--- config.mk ---
export PLATFORM = asap7
export DESIGN_NAME = sign_magnitude_decoder
export DESIGN_NICKNAME = d
export VERILOG_FILES = /design/src/rtl/sign_magnitude_decoder.sv
export SDC_FILE = /design/constraint.sdc
export NUM_CORES = 1
export LEC_CHECK = 0
export BUFFER_PORTS_ARGS = -buffer_cell BUFx2_ASAP7_75t_R
export CORE_MARGIN = 1
export CORE_UTILIZATION = 29
export CORNER = TC
export CTS_CLUSTER_DIAMETER = 30
export DETAILED_ROUTE_END_ITERATION = 16
export PLACE_DENSITY = 0.54
export SYNTH_ARGS = -nofsm -noshare
export SYNTH_HDL_FRONTEND = slang
export SYNTH_SLANG_ARGS = --single-unit
--- constraint.sdc ---
# times in ps, capacitances in fF
create_clock -name clk -period 549 [get_ports clk]
set_input_delay 82.35 -clock clk [delete_from_list [all_inputs] [get_ports clk]]
set_output_delay 82.35 -clock clk [all_outputs]
set_load 2 [all_outputs]
--- src/rtl/sign_magnitude_decoder.sv ---
// Bit-serial two's-complement to sign-magnitude decoder, LSB first, one bit per clock.
// Uses the "copy through the first 1, then invert" rule; latency is WIDTH shift cycles.
module sign_magnitude_decoder #(
  parameter int WIDTH = 4
) (
  input  logic             clk,
  input  logic             rst,
  input  logic             in_valid,
  output logic             in_ready,
  input  logic [WIDTH-1:0] In,
  output logic             out_valid,
  input  logic             out_ready,
  output logic             Sign,
  output logic [WIDTH-1:0] Mag
);

  localparam int CW = $clog2(WIDTH) + 1;

  typedef enum logic [1:0] {IDLE, SHIFT, DONE} state_t;

  state_t           state;
  logic [WIDTH-1:0] sh;
  logic [WIDTH-1:0] acc;
  logic             s;
  logic             seen_one;
  logic [CW-1:0]    cnt;

  logic             o_bit;
  logic [WIDTH-1:0] acc_nxt;

  // Negative operands invert every bit above the lowest set bit.
  function automatic logic mag_bit(input logic b, input logic inv);
    return inv ? ~b : b;
  endfunction

  always_comb begin
    o_bit   = mag_bit(sh[0], s & seen_one);
    acc_nxt = {o_bit, acc[WIDTH-1:1]};
  end

  assign in_ready  = (state == IDLE);
  assign out_valid = (state == DONE);

  always_ff @(posedge clk or posedge rst) begin
    if (rst) begin
      state    <= IDLE;
      sh       <= '0;
      acc      <= '0;
      s        <= 1'b0;
      seen_one <= 1'b0;
      cnt      <= '0;
      Sign     <= 1'b0;
      Mag      <= '0;
    end else begin
      case (state)
        IDLE: begin
          if (in_valid) begin
            sh       <= In;
            s        <= In[WIDTH-1];
            seen_one <= 1'b0;
            cnt      <= '0;
            acc      <= '0;
            state    <= SHIFT;
          end
        end
        SHIFT: begin
          acc      <= acc_nxt;
          sh       <= sh >> 1;
          seen_one <= seen_one | sh[0];
          cnt      <= cnt + CW'(1);
          if (cnt == CW'(WIDTH - 1)) begin
            Mag   <= acc_nxt;
            Sign  <= s;
            state <= DONE;
          end
        end
        DONE: begin
          if (out_ready) state <= IDLE;
        end
        default: state <= IDLE;
      endcase
    end
  end

endmodule

==> results of run 1 <==
## worst paths after layout
| path | start | end | slack [ps] | cells after the start |
|---|---|---|---|---|
| worst max-delay path | state[1]$_DFFE_PP0P_ | out_valid | 235 | 3 |
| worst min-delay path | out_ready | state[1]$_DFFE_PP0P_ | 54 | 3 |
| worst max register to register | state[0]$_DFFE_PP0P_ | Sign$_DFFE_PP0P_ | 293 | 3 |
| worst min register to register | acc[1]$_DFFE_PP0P_ | acc[1]$_DFFE_PP0P_ | 60 | 1 |
| max in group asynchronous | rst | seen_one$_DFFE_PP0P_ | 451 | 2 |
| min in group asynchronous | rst | Sign$_DFFE_PP0P_ | 69 | 2 |
## state kept, by name, summed over array words and instances (netlist names)
name / flops
cnt: 3
Mag: 4
seen_one: 1
state: 2
acc: 3
sh: 4
s: 1
Sign: 1
## power breakdown
group / internal [mW] / switching [mW] / total [mW] / leakage [nW]
Clock: 0.0133 / 0.0130 / 0.0263 / 0.512
Combinational: 0.0446 / 0.0427 / 0.0873 / 6.09
Sequential: 0.0655 / 0.0232 / 0.0887 / 3.28
Total: 0.123 / 0.0789 / 0.202 / 9.87
## metal layers
| metal | share of wire [%] | wire, µm | vias to the layer above | GRT usage, % |
|---|---|---|---|---|
| M7 | 0 | 0 | - | 0 |
| M6 | 0 | 0 | 0 | 0 |
| M5 | 4.3 | 10 | 0 | 1.703 |
| M4 | 9.1 | 21 | 11 | 1.784 |
| M3 | 45 | 104 | 43 | 6.818 |
| M2 | 40 | 93 | 506 | 8.516 |
| M1 | - | - | 343 | - |
## final cells by class
cell class | instances | share of cell area [%]
Timing Repair Buffer | 14 | 5.968
Tie cell | 19 | 4.859
Clock buffer | 4 | 2.472
Tap cell | 50 | 8.525
Inverter | 17 | 4.433
Multi-Input combinational cell | 49 | 31.63
Sequential cell | 19 | 42.11
## cells by family (layout without fill, tap and decap cells)
kind of cell | after synthesis | in the layout | synth area share, %
AOI/OAI and AO/OA | 29 | 29 | 25.05
DFF | 19 | 19 | 52.00
and+or+nand+nor | 19 | 19 | 12.84
other | 1 | 19 | 0.3158
xor gates and xnor gates | 1 | 1 | 1.158
buffers and inverters | 21 | 35 | 8.632
## worst min-delay path, stage by stage
cell                delay [ps]
BUFx2_ASAP7_75t_R           13
INVx1_ASAP7_75t_R            6
AO21x1_ASAP7_75t_R          19
## cell usage in the layout, fill, tap and decap left out
cell and n:
DFFASRHQNx1_ASAP7_75t_R 19, AND2x2_ASAP7_75t_R 4, INVx2_ASAP7_75t_R 1, OAI21x1_ASAP7_75t_R 1, AND4x2_ASAP7_75t_R 1, INVx1_ASAP7_75t_R 16, TIEHIx1_ASAP7_75t_R 19, NAND2x1_ASAP7_75t_R 8
OR3x1_ASAP7_75t_R 2, NOR2x2_ASAP7_75t_R 1, OA21x2_ASAP7_75t_R 10, BUFx10_ASAP7_75t_R 1, OAI22x1_ASAP7_75t_R 9, BUFx2_ASAP7_75t_R 17, AO22x2_ASAP7_75t_R 1, XNOR2x2_ASAP7_75t_R 1
NOR2x1_ASAP7_75t_R 1, AO21x1_ASAP7_75t_R 4, AO22x1_ASAP7_75t_R 4, OR4x1_ASAP7_75t_R 2
## stage by stage
step | total power [mW] | instances | setup slack [ps] | instance area (µm²)
floorplan | 0.1669 | 108 | 336.4 | 14.64
global placement | 0.1776 | 168 | 292.0 | 16.68
detailed placement | 0.1785 | 168 | 291.7 | 16.68
CTS | 0.2041 | 172 | 233.4 | 17.10
global route | 0.2106 | 172 | 224.6 | 17.10
finish | 0.2023 | 172 | 234.9 | 17.10
==> summary by stage, run 1 <==
Floorplanning
The die covers 79.41 µm². The die width is 8.911 µm. The floorplan has 25 rows.

In this run the count of I/O pins placed on the die edge is 15. The total area inside the core boundary comes to 46.29 µm². The initial core utilization is 29.92%. The die outline height is 8.911 µm.

Setup path
At the worst endpoint, the arrival time is 232 ps. The critical path required time is 467 ps. The buffers plus inverters on the worst setup path is 2. The highest cell delay on the worst timing path is 101 ps.

The endpoint kind of the worst setup timing path is an output pin. On the critical path the largest part of the delay comes from flip-flops. The worst setup path is launched from a register. The critical path class is reg -> out.

The maximum net fanout on the critical path is 9. The critical path goes through INVx2 -> AND2x2 -> BUFx2. On the critical path, the stage with the largest delay is an instance of DFFASRHQNx1_ASAP7_75t_R.

Yosys
Yosys attributes the largest share of cell area to DFFASRHQNx1_ASAP7_75t_R 52%, OAI22x1_ASAP7_75t_R 9.5%, OA21x2_ASAP7_75t_R 7.4%. The commonest cells after synthesis are 19 x DFFASRHQNx1_ASAP7_75t_R, 16 x INVx1_ASAP7_75t_R, 10 x OA21x2_ASAP7_75t_R, 9 x OAI22x1_ASAP7_75t_R, 8 x NAND2x1_ASAP7_75t_R. In the synthesized netlist the dominant register cell turns out to be DFFASRHQNx1_ASAP7_75t_R. The most instantiated library cell after synthesis is DFFASRHQNx1_ASAP7_75t_R. Of all flip-flops after synthesis, the portion carrying an async set or reset was 100.0%. The count of warnings emitted by yosys is 1. The synthesized design spends more area on one cell type than any other, namely DFFASRHQNx1_ASAP7_75t_R.

Summing the sequential cell areas from Yosys gives 52.00% of the chip area. After synthesis, the mean cell area works out to 0.1539 µm². The synthesized design contains 19 register bits. The area share of the largest cell type after synthesis is 52.00%.

The number of distinct library cells after synthesis is 20. The cell area that synthesis handed to floorplanning was 13.85 µm². After technology mapping, the gate count stands at 90.

STA
Setup repair after global routing left no endpoint under its margin. The clock skew after layout is 4.384 ps. The number of hold violations in the final report was 0. The worst slew slack as a fraction of its limit is 50.20%. The final critical-path required period is 314.1 ps. In the final timing run, aggregate negative setup slack is 0 ps. The count of final max-slew check failures is 0. The peak clock frequency supported by timing is 3183 MHz. The final count of negative-setup-slack endpoints is 0. The share of the clock period used by the worst path is 57.22%. The measured slew at the worst slew-check pin is 159.4 ps. On the final layout, the worst hold slack is 53.94 ps.

Pwr
The worst-case IR drop observed on VDD is 1720 µV. The ratio of total power to cell area is 11,830 mW/mm². For this design the static power due to leakage is 9.873 nW.

Final layout
After filler insertion, the fill cell instance count of the layout stands at 243. From synthesis to final layout, the design area changed by 23.47%. The fraction of final layout cells sized beyond drive strength 1 is 30.33%. Summing all multi-input logic gate instances after layout gives 5.409 µm². The register area is 7.203 µm². The share of the core filled with cells in the final layout is 36.94%. After the last flow step, the layout net total stands at 131. The final antenna diode count is 0.

Clock tree
In this run the deepest clock path goes through 2 buffers. After clock tree synthesis, the clock-pin slew on the worst setup and hold paths is 35 ps. CTS built an H-tree with a depth of 1. The number of gates resized after CTS was 0.

Clock tree synthesis found a total of 19 sinks. The library cell used as clock root buffer is BUFx2_ASAP7_75t_R. The number of hold buffers added after cts is 0.

The CTS tree is done. The number of buffers added by the clock tree synthesis step is 3. In this run the post-CTS setup repair buffer count came out at 0.

The clock network latency to the later pin of the worst-skew pair is 47 ps.

Placed design
Buffers placed on the I/O ports in this run total 14. The congestion estimate from routability-driven global placement came to 0.4753. Detailed placement ended at an HPWL of 177.1 µm.

Worst hold path
The classification of the worst-slack hold path is in -> reg.

Detailed routing
Once detail routing completed, the nets flagged for antenna violations numbered 0. The final route contains 903 vias. Dividing the detail-routed via count by the number of cells gives 5.250. The detailed-routing iteration count for the pre-antenna-repair pass is 2. The DRC violation count after routing is 0.

The routed length per instance is 1.337 µm. Summed over all layers, the routed wires come to 230 µm. The number of violations reported at the end of detailed-routing iteration 0 is 29.

Global routing
For this run the aggregate overflow at the end of global routing stands at 0. Entering global routing, the biggest net connects 20 pins. The via count of the first global-routing pass is 839.

The global-route usage over all layers is 3.822%. The first global-routing pass estimated 373 µm of wire.

Run
The tool flagged a number of max-cap violations equal to 0.

Run status
The run finished with clean final reports.
(Power assumes the default switching activity.)
==> run 2: changes to the inputs <==
==> constraint.sdc (replaced) <==
# times in ps, capacitances in fF
create_clock -name clk -period 310 [get_ports clk]
set_input_delay 46.5 -clock clk [delete_from_list [all_inputs] [get_ports clk]]
set_output_delay 46.5 -clock clk [all_outputs]
set_load 2 [all_outputs]
==> summary by stage, run 2 (synthesis results as in run 1) <==
Setup path
The type of element launching the critical path is a register. The terminus of the critical flop-to-flop path is Sign$_DFFE_PP0P_. The critical path class is reg -> out. The worst path arrival time is 223 ps (-9 ps). The critical path required time is 264 ps (-203 ps). Traced cell by cell, the critical path runs through INVx2 -> AND2x2 -> BUFx2.

The master of the slowest instance on the critical path is DFFASRHQNx1_ASAP7_75t_R. The endpoint kind of the worst setup timing path is an output pin. The buffers plus inverters on the worst setup path is 2 (unchanged). The slack of the worst reg-to-reg path is 92 ps (-201 ps). The dominant delay contributor by cell family on the critical path is flip-flops. The depth of the worst register-to-register path is 3 (unchanged). The maximum net fanout on the critical path is 9 (unchanged).

The highest cell delay on the worst timing path is 98 ps (-3 ps). In this run the critical register-to-register path is launched from cnt[1]$_DFFE_PP0P_. The cell count along the critical path is 3 (unchanged).

Final layout
From synthesis to final layout, the design area changed by 24.11%. The final-stage net count came to 132 (+0.76%). The share of the core filled with cells in the final layout is 37.13% (+0.19 points). The largest registers in the layout are Mag x4, sh x4. The filler cell count is 243 (unchanged). The final antenna diode count came to 0 (unchanged). The register area is 7.203 µm² (unchanged).

The final design instance area without fill is 17.19 µm² (+0.51%). The library cells used most frequently in the layout, excluding fill and tap cells, are 19 x DFFASRHQNx1_ASAP7_75t_R, 19 x TIEHIx1_ASAP7_75t_R, 17 x BUFx2_ASAP7_75t_R. The fraction of final layout cells sized beyond drive strength 1 was 30.89% (+0.57 points).

The area used by multi-input combinational logic is 5.409 µm² (unchanged).

STA
The clock skew after layout was 4.267 ps (-0.1175 ps). The worst slew slack as a fraction of its limit is 47.97% (-2.2 points). The total negative setup slack is 0 ps (unchanged).

The final critical-path required period is 269.5 ps. Based on the critical path, the design can be clocked at up to 3711 MHz. Setup repair after global routing left no endpoint under its margin. The number of hold violations in the final report is 0 (unchanged).

The count of final max-slew check failures is 0 (unchanged). The measured slew at the worst slew-check pin came to 166.5 ps (+7.131 ps). The final count of negative-setup-slack endpoints was 0 (unchanged). The minimum hold slack is 16.76 ps (-37.18 ps). The share of the clock period used by the worst path is 86.94%.

Worst hold path
The classification of the worst-slack hold path is in -> reg. The worst hold path cell count was 2 (-1). The source of the worst hold timing path is In[3]. The end of the worst hold path is s$_DFFE_PP0P_.

Global routing
The via count of the first global-routing pass is 873 (+4.1%). The global-route wire length before repair is 396 µm (+6.2%). The global-route usage over all layers is 4.110% (+0.29 points).

The pin count of the biggest net entering global routing is 20 (unchanged). The sum of overflow across all layers after global routing is 0 (unchanged).

Clock tree
The maximum clock path buffer count is 2 (unchanged). The CTS tree is done. The CTS H-tree depth is 1 (unchanged). CTS placed an instance of BUFx2_ASAP7_75t_R at the clock tree root. The count of clock tree sinks is 19 (unchanged). The number of buffers added by the clock tree synthesis step is 3 (unchanged).

The clock-pin transition on the worst setup and hold timing paths is 35 ps (about the same). The number of hold buffers added after cts is 0 (unchanged). The post-CTS repair timing setup buffer count was 0 (unchanged).

The clock network latency to the later pin of the worst-skew pair is 47 ps (about the same). The post-cts resize count is 0 (unchanged).

Pwr
The ratio of total power to cell area is 21,040 mW/mm² (+78%). The peak supply drop is 2571 µV (+49%). The total leakage power is 9.994 nW (+1.2%).

Floorplanning
The die outline height was 8.911 µm (unchanged). The die width was 8.911 µm (unchanged). The top-level port count is 15 (unchanged). The cell row count is 25 (unchanged).

The area of the die is 79.41 µm² (unchanged). The initial core utilization is 29.92% (unchanged). The total core area is 46.29 µm² (unchanged).

Detailed routing
The post-route antenna net violation count came to 0 (unchanged). The post-detailed-routing wire length is 240 µm (+4.3%). The DRC violation count after routing is 0 (unchanged). The via count was 882 (-2.3%). The detailed-routing iteration count for the pre-antenna-repair pass is 3 (+1). The detail-routed via count per cell is 5.098 (-2.9%). The routed length per instance is 1.387 µm (+3.7%). The number of violations reported at the end of detailed-routing iteration 0 came to 7 (-76%).

Placed design
The detailed-placement wirelength estimate was 176.4 µm (-0.40%). The count of buffers inserted at the top-level ports is 14 (unchanged). The instance area at placement is 16.77 µm² (+0.52%). The routability congestion estimate is 0.4755 (about the same).

Run status
The run finished with clean final reports.

Run
The number of max-capacitance violations reported is 0 (unchanged).
## run 2: metal layers
metal / vias to the layer above / wire (µm) / GRT usage [%]
M1: 345 / - / -
M6: 0 / 0 / 0
M5: 0 / 9 / 1.758
M3: 29 / 108 / 7.670
M7: - / 0 / 0
M4: 11 / 16 / 2.046
M2: 497 / 105 / 8.714
## run 2: layout make-up
class	instances	share of cell area (%)
sequential	19	41.90
timing repair buffer	15	6.446
tap	50	8.482
multi-input combinational	49	31.47
inverter	17	4.411
clock buffer	4	2.460
tie	19	4.835
## run 2: power breakdown
part | internal [mW] | switching [mW]
Sequential | 0.116 | 0.0349
Clock | 0.0235 | 0.0230
Combinational | 0.0808 | 0.0834
Total | 0.220 | 0.141
## run 2: how the worst max path moves through the flow
stage | from | to | slack [ps]
floorplan | cnt[1]$_DFFE_PP0P_ | Mag[0]$_DFFE_PP0P_ | 111
global placement | state[1]$_DFFE_PP0P_ | cnt[2]$_DFFE_PP0P_ | 96
detailed placement | state[1]$_DFFE_PP0P_ | cnt[2]$_DFFE_PP0P_ | 94
CTS | state[1]$_DFFE_PP0P_ | out_valid | 38
global route | state[1]$_DFFE_PP0P_ | out_valid | 30
finish | state[1]$_DFFE_PP0P_ | out_valid | 40
## run 2: per-stage QoR
stage                     std cells  total power [mW]  setup WS [ps]
after detailed placement        169            0.3177          94.20
after CTS                       173            0.3642          38.15
after global routing            173            0.3757          29.94
after floorplan                 108            0.2956          111.2
after global placement          169            0.3160          96.11
final                           173            0.3616          40.50
==> run 3: changes to the inputs <==
--- a/config.mk
+++ b/config.mk
@@ -6,12 +6,15 @@
 export NUM_CORES = 1
 export LEC_CHECK = 0
 export BUFFER_PORTS_ARGS = -buffer_cell BUFx2_ASAP7_75t_R
+export CELL_PAD_IN_SITES_DETAIL_PLACEMENT = 2
+export CELL_PAD_IN_SITES_GLOBAL_PLACEMENT = 2
 export CORE_MARGIN = 1
 export CORE_UTILIZATION = 29
 export CORNER = TC
 export CTS_CLUSTER_DIAMETER = 30
 export DETAILED_ROUTE_END_ITERATION = 16
-export PLACE_DENSITY = 0.54
+export PLACE_DENSITY = 0.69
+export RECOVER_POWER = 25
 export SYNTH_ARGS = -nofsm -noshare
 export SYNTH_HDL_FRONTEND = slang
 export SYNTH_SLANG_ARGS = --single-unit
==> summary by stage, run 3 (synthesis results as in run 1) <==
Run status
The flow ran to the end, and the final reports show no timing, DRC or antenna violations.

STA
The peak clock frequency supported by timing came to 3686 MHz (-0.66%). The final critical-path required period is 271.3 ps (+1.781 ps). The total negative setup slack came to 0 ps (unchanged). The worst slew slack as a fraction of its limit is 48.14% (+0.17 points). The share of the clock period used by the worst path is 87.51% (+0.57 points).

The final count of negative-setup-slack endpoints is 0 (unchanged). The count of final max-slew check failures is 0 (unchanged). The clock skew after layout was 3.741 ps (-0.5254 ps). Setup repair after global routing left no endpoint under its margin. The measured slew at the worst slew-check pin is 166.0 ps (-0.5440 ps). The number of hold violations in the final report is 0 (unchanged).

Pwr
The clock power share came to 12.9% (about the same). The total leakage power is 9.994 nW (unchanged). The internal power component was 0.2203 mW (about the same). The net switching component of the power is 0.1421 mW (+0.61%).

The combinational power share is 45.4% (about the same). The peak supply drop was 2505 µV (-2.6%). The switching power share of the total is 39.21% (+0.14 points). The total power after layout is 0.3625 mW (+0.24%).

The portion of total power attributed to sequential cells is 41.8% (about the same). The ratio of total power to cell area is 21,090 mW/mm² (+0.24%).

Placed design
The detailed-placement wirelength estimate is 196 µm (+11%). The count of buffers inserted at the top-level ports came to 14 (unchanged). The routability congestion estimate is 0.4772 (+0.36%).

Run
The number of max-capacitance violations reported is 0 (unchanged).

Detailed routing
The post-detailed-routing wire length is 260 µm (+8.3%). The DRC violation count after routing is 0 (unchanged). The post-route antenna net violation count was 0 (unchanged). The detail-routed via count per cell is 5.173 (+1.5%). The number of violations reported at the end of detailed-routing iteration 0 is 3 (-4). The detailed-routing iteration count for the pre-antenna-repair pass is 2 (-1). The routed length per instance is 1.503 µm (+8.3%). The via count was 895 (+1.5%).

Setup path
The critical path class is reg -> out. The critical path required time is 264 ps (about the same). The type of element launching the critical path is a register. The critical path goes through INVx2 -> AND2x2 -> BUFx2. The worst path arrival time came to 225 ps (+2 ps). Broken down by cell family, the worst path's largest delay share belongs to flip-flops. The endpoint kind of the worst setup timing path is an output pin. The highest cell delay on the worst timing path is 98 ps (about the same).

The buffers plus inverters on the worst setup path is 2 (unchanged). The maximum net fanout on the critical path came to 9 (unchanged). The master of the slowest instance on the critical path is DFFASRHQNx1_ASAP7_75t_R.

Clock tree
The number of buffers added by the clock tree synthesis step came to 3 (unchanged). The clock network latency to the later pin of the worst-skew pair is 46 ps (about the same). The CTS tree is done. The post-CTS repair timing setup buffer count was 0 (unchanged). The maximum clock path buffer count is 2 (unchanged). The post-cts resize count was 0 (unchanged). The count of clock tree sinks was 19 (unchanged).

The number of hold buffers added after cts is 0 (unchanged). CTS placed an instance of BUFx2_ASAP7_75t_R at the clock tree root. The CTS H-tree depth is 1 (unchanged).

The clock-pin transition on the worst setup and hold timing paths is 34 ps (about the same).

Final layout
The library cells used most frequently in the layout, excluding fill and tap cells, are 19 x DFFASRHQNx1_ASAP7_75t_R, 19 x TIEHIx1_ASAP7_75t_R, 17 x BUFx2_ASAP7_75t_R. The final-stage net count was 132 (unchanged). The final antenna diode count came to 0 (unchanged). The fraction of final layout cells sized beyond drive strength 1 is 30.89% (unchanged). In the final layout, the registers with the most flip-flops are Mag x4, sh x4. The filler cell count came to 268 (+10%). The layout overhead on the synthesized area is 24.11% (unchanged).

Global routing
The global-route wire length before repair is 437 µm (+10%). The global-route usage over all layers came to 4.425% (+0.31 points). The pin count of the biggest net entering global routing is 20 (unchanged). The sum of overflow across all layers after global routing was 0 (unchanged). The via count of the first global-routing pass is 918 (+5.2%).

Worst hold path
The tightest min-delay check is of the in -> reg type.

Floorplanning
The die width is 8.911 µm (unchanged). The die outline height is 8.911 µm (unchanged). The area of the die is 79.41 µm² (unchanged). The total core area came to 46.29 µm² (unchanged).

The top-level port count is 15 (unchanged). The initial core utilization is 29.92% (unchanged). The cell row count was 25 (unchanged).
[run 3: worst paths after layout]
kind                                       from                  to  slack, ps  cells past startpoint
max in group asynchronous                   rst   sh[3]$_DFFE_PP0P_        245                      2
max reg2reg                state[1]$_DFFE_PP0P_  cnt[2]$_DFFE_PP0P_         92                      4
min reg2reg                  acc[1]$_DFFE_PP0P_  acc[1]$_DFFE_PP0P_         59                      1
min in group asynchronous                   rst  Mag[0]$_DFFE_PP0P_         35                      2
min                                       In[3]       s$_DFFE_PP0P_         18                      2
max                        state[1]$_DFFE_PP0P_           out_valid         39                      3
[run 3: stage by stage]
stage	instances	utilization (%)	hold slack, ps	cell area, µm²	worst slack, ps
2_1_floorplan	108	-	57.17	14.64	111.2
6_report	173	37.13	18.07	17.19	38.72
3_3_place_gp	169	36.22	60.76	16.77	94.96
3_5_place_dp	169	36.22	60.77	16.77	89.81
4_1_cts	173	37.13	16.81	17.19	36.56
5_1_grt	173	37.13	15.48	17.19	27.03
[run 3: worst register-to-register path, stage delays in order (launching register included)]
cell	delay [ps]
DFFASRHQNx1_ASAP7_75t_R	98
INVx2_ASAP7_75t_R	28
OR4x1_ASAP7_75t_R	43
OA21x2_ASAP7_75t_R	20
OAI22x1_ASAP7_75t_R	13
[run 3: metal layers]
layer	share of wire (%)	up-vias	wire (µm)	global-route usage [%]
M1	-	345	-	-
M2	43	509	112	9.705
M3	47	32	123	8.523
M4	6.5	9	17	1.889
M5	2.3	0	6	1.484
M6	0	0	0	0
M7	0	-	0	0
[run 3: power by group through the flow]
stage | combinational (mW) | sequential, mW | clock (mW)
2_1_floorplan | 0.148 | 0.147 | 0
3_3_place_gp | 0.163 | 0.154 | 0
3_5_place_dp | 0.165 | 0.154 | 0
4_1_cts | 0.166 | 0.152 | 0.0475
5_1_grt | 0.174 | 0.154 | 0.0498
6_report | 0.164 | 0.151 | 0.0466
[run 3: cell type report]
| class | count | area, µm² | share of cell area [%] |
|---|---|---|---|
| tie cells | 19 | 0.8311 | 4.835 |
| clock buffers | 4 | 0.4228 | 2.460 |
| flip-flops and latches | 19 | 7.203 | 41.90 |
| multi-input cells | 49 | 5.409 | 31.47 |
| repair buffers | 15 | 1.108 | 6.446 |
| well taps | 50 | 1.458 | 8.482 |
| inverters | 17 | 0.7582 | 4.411 |
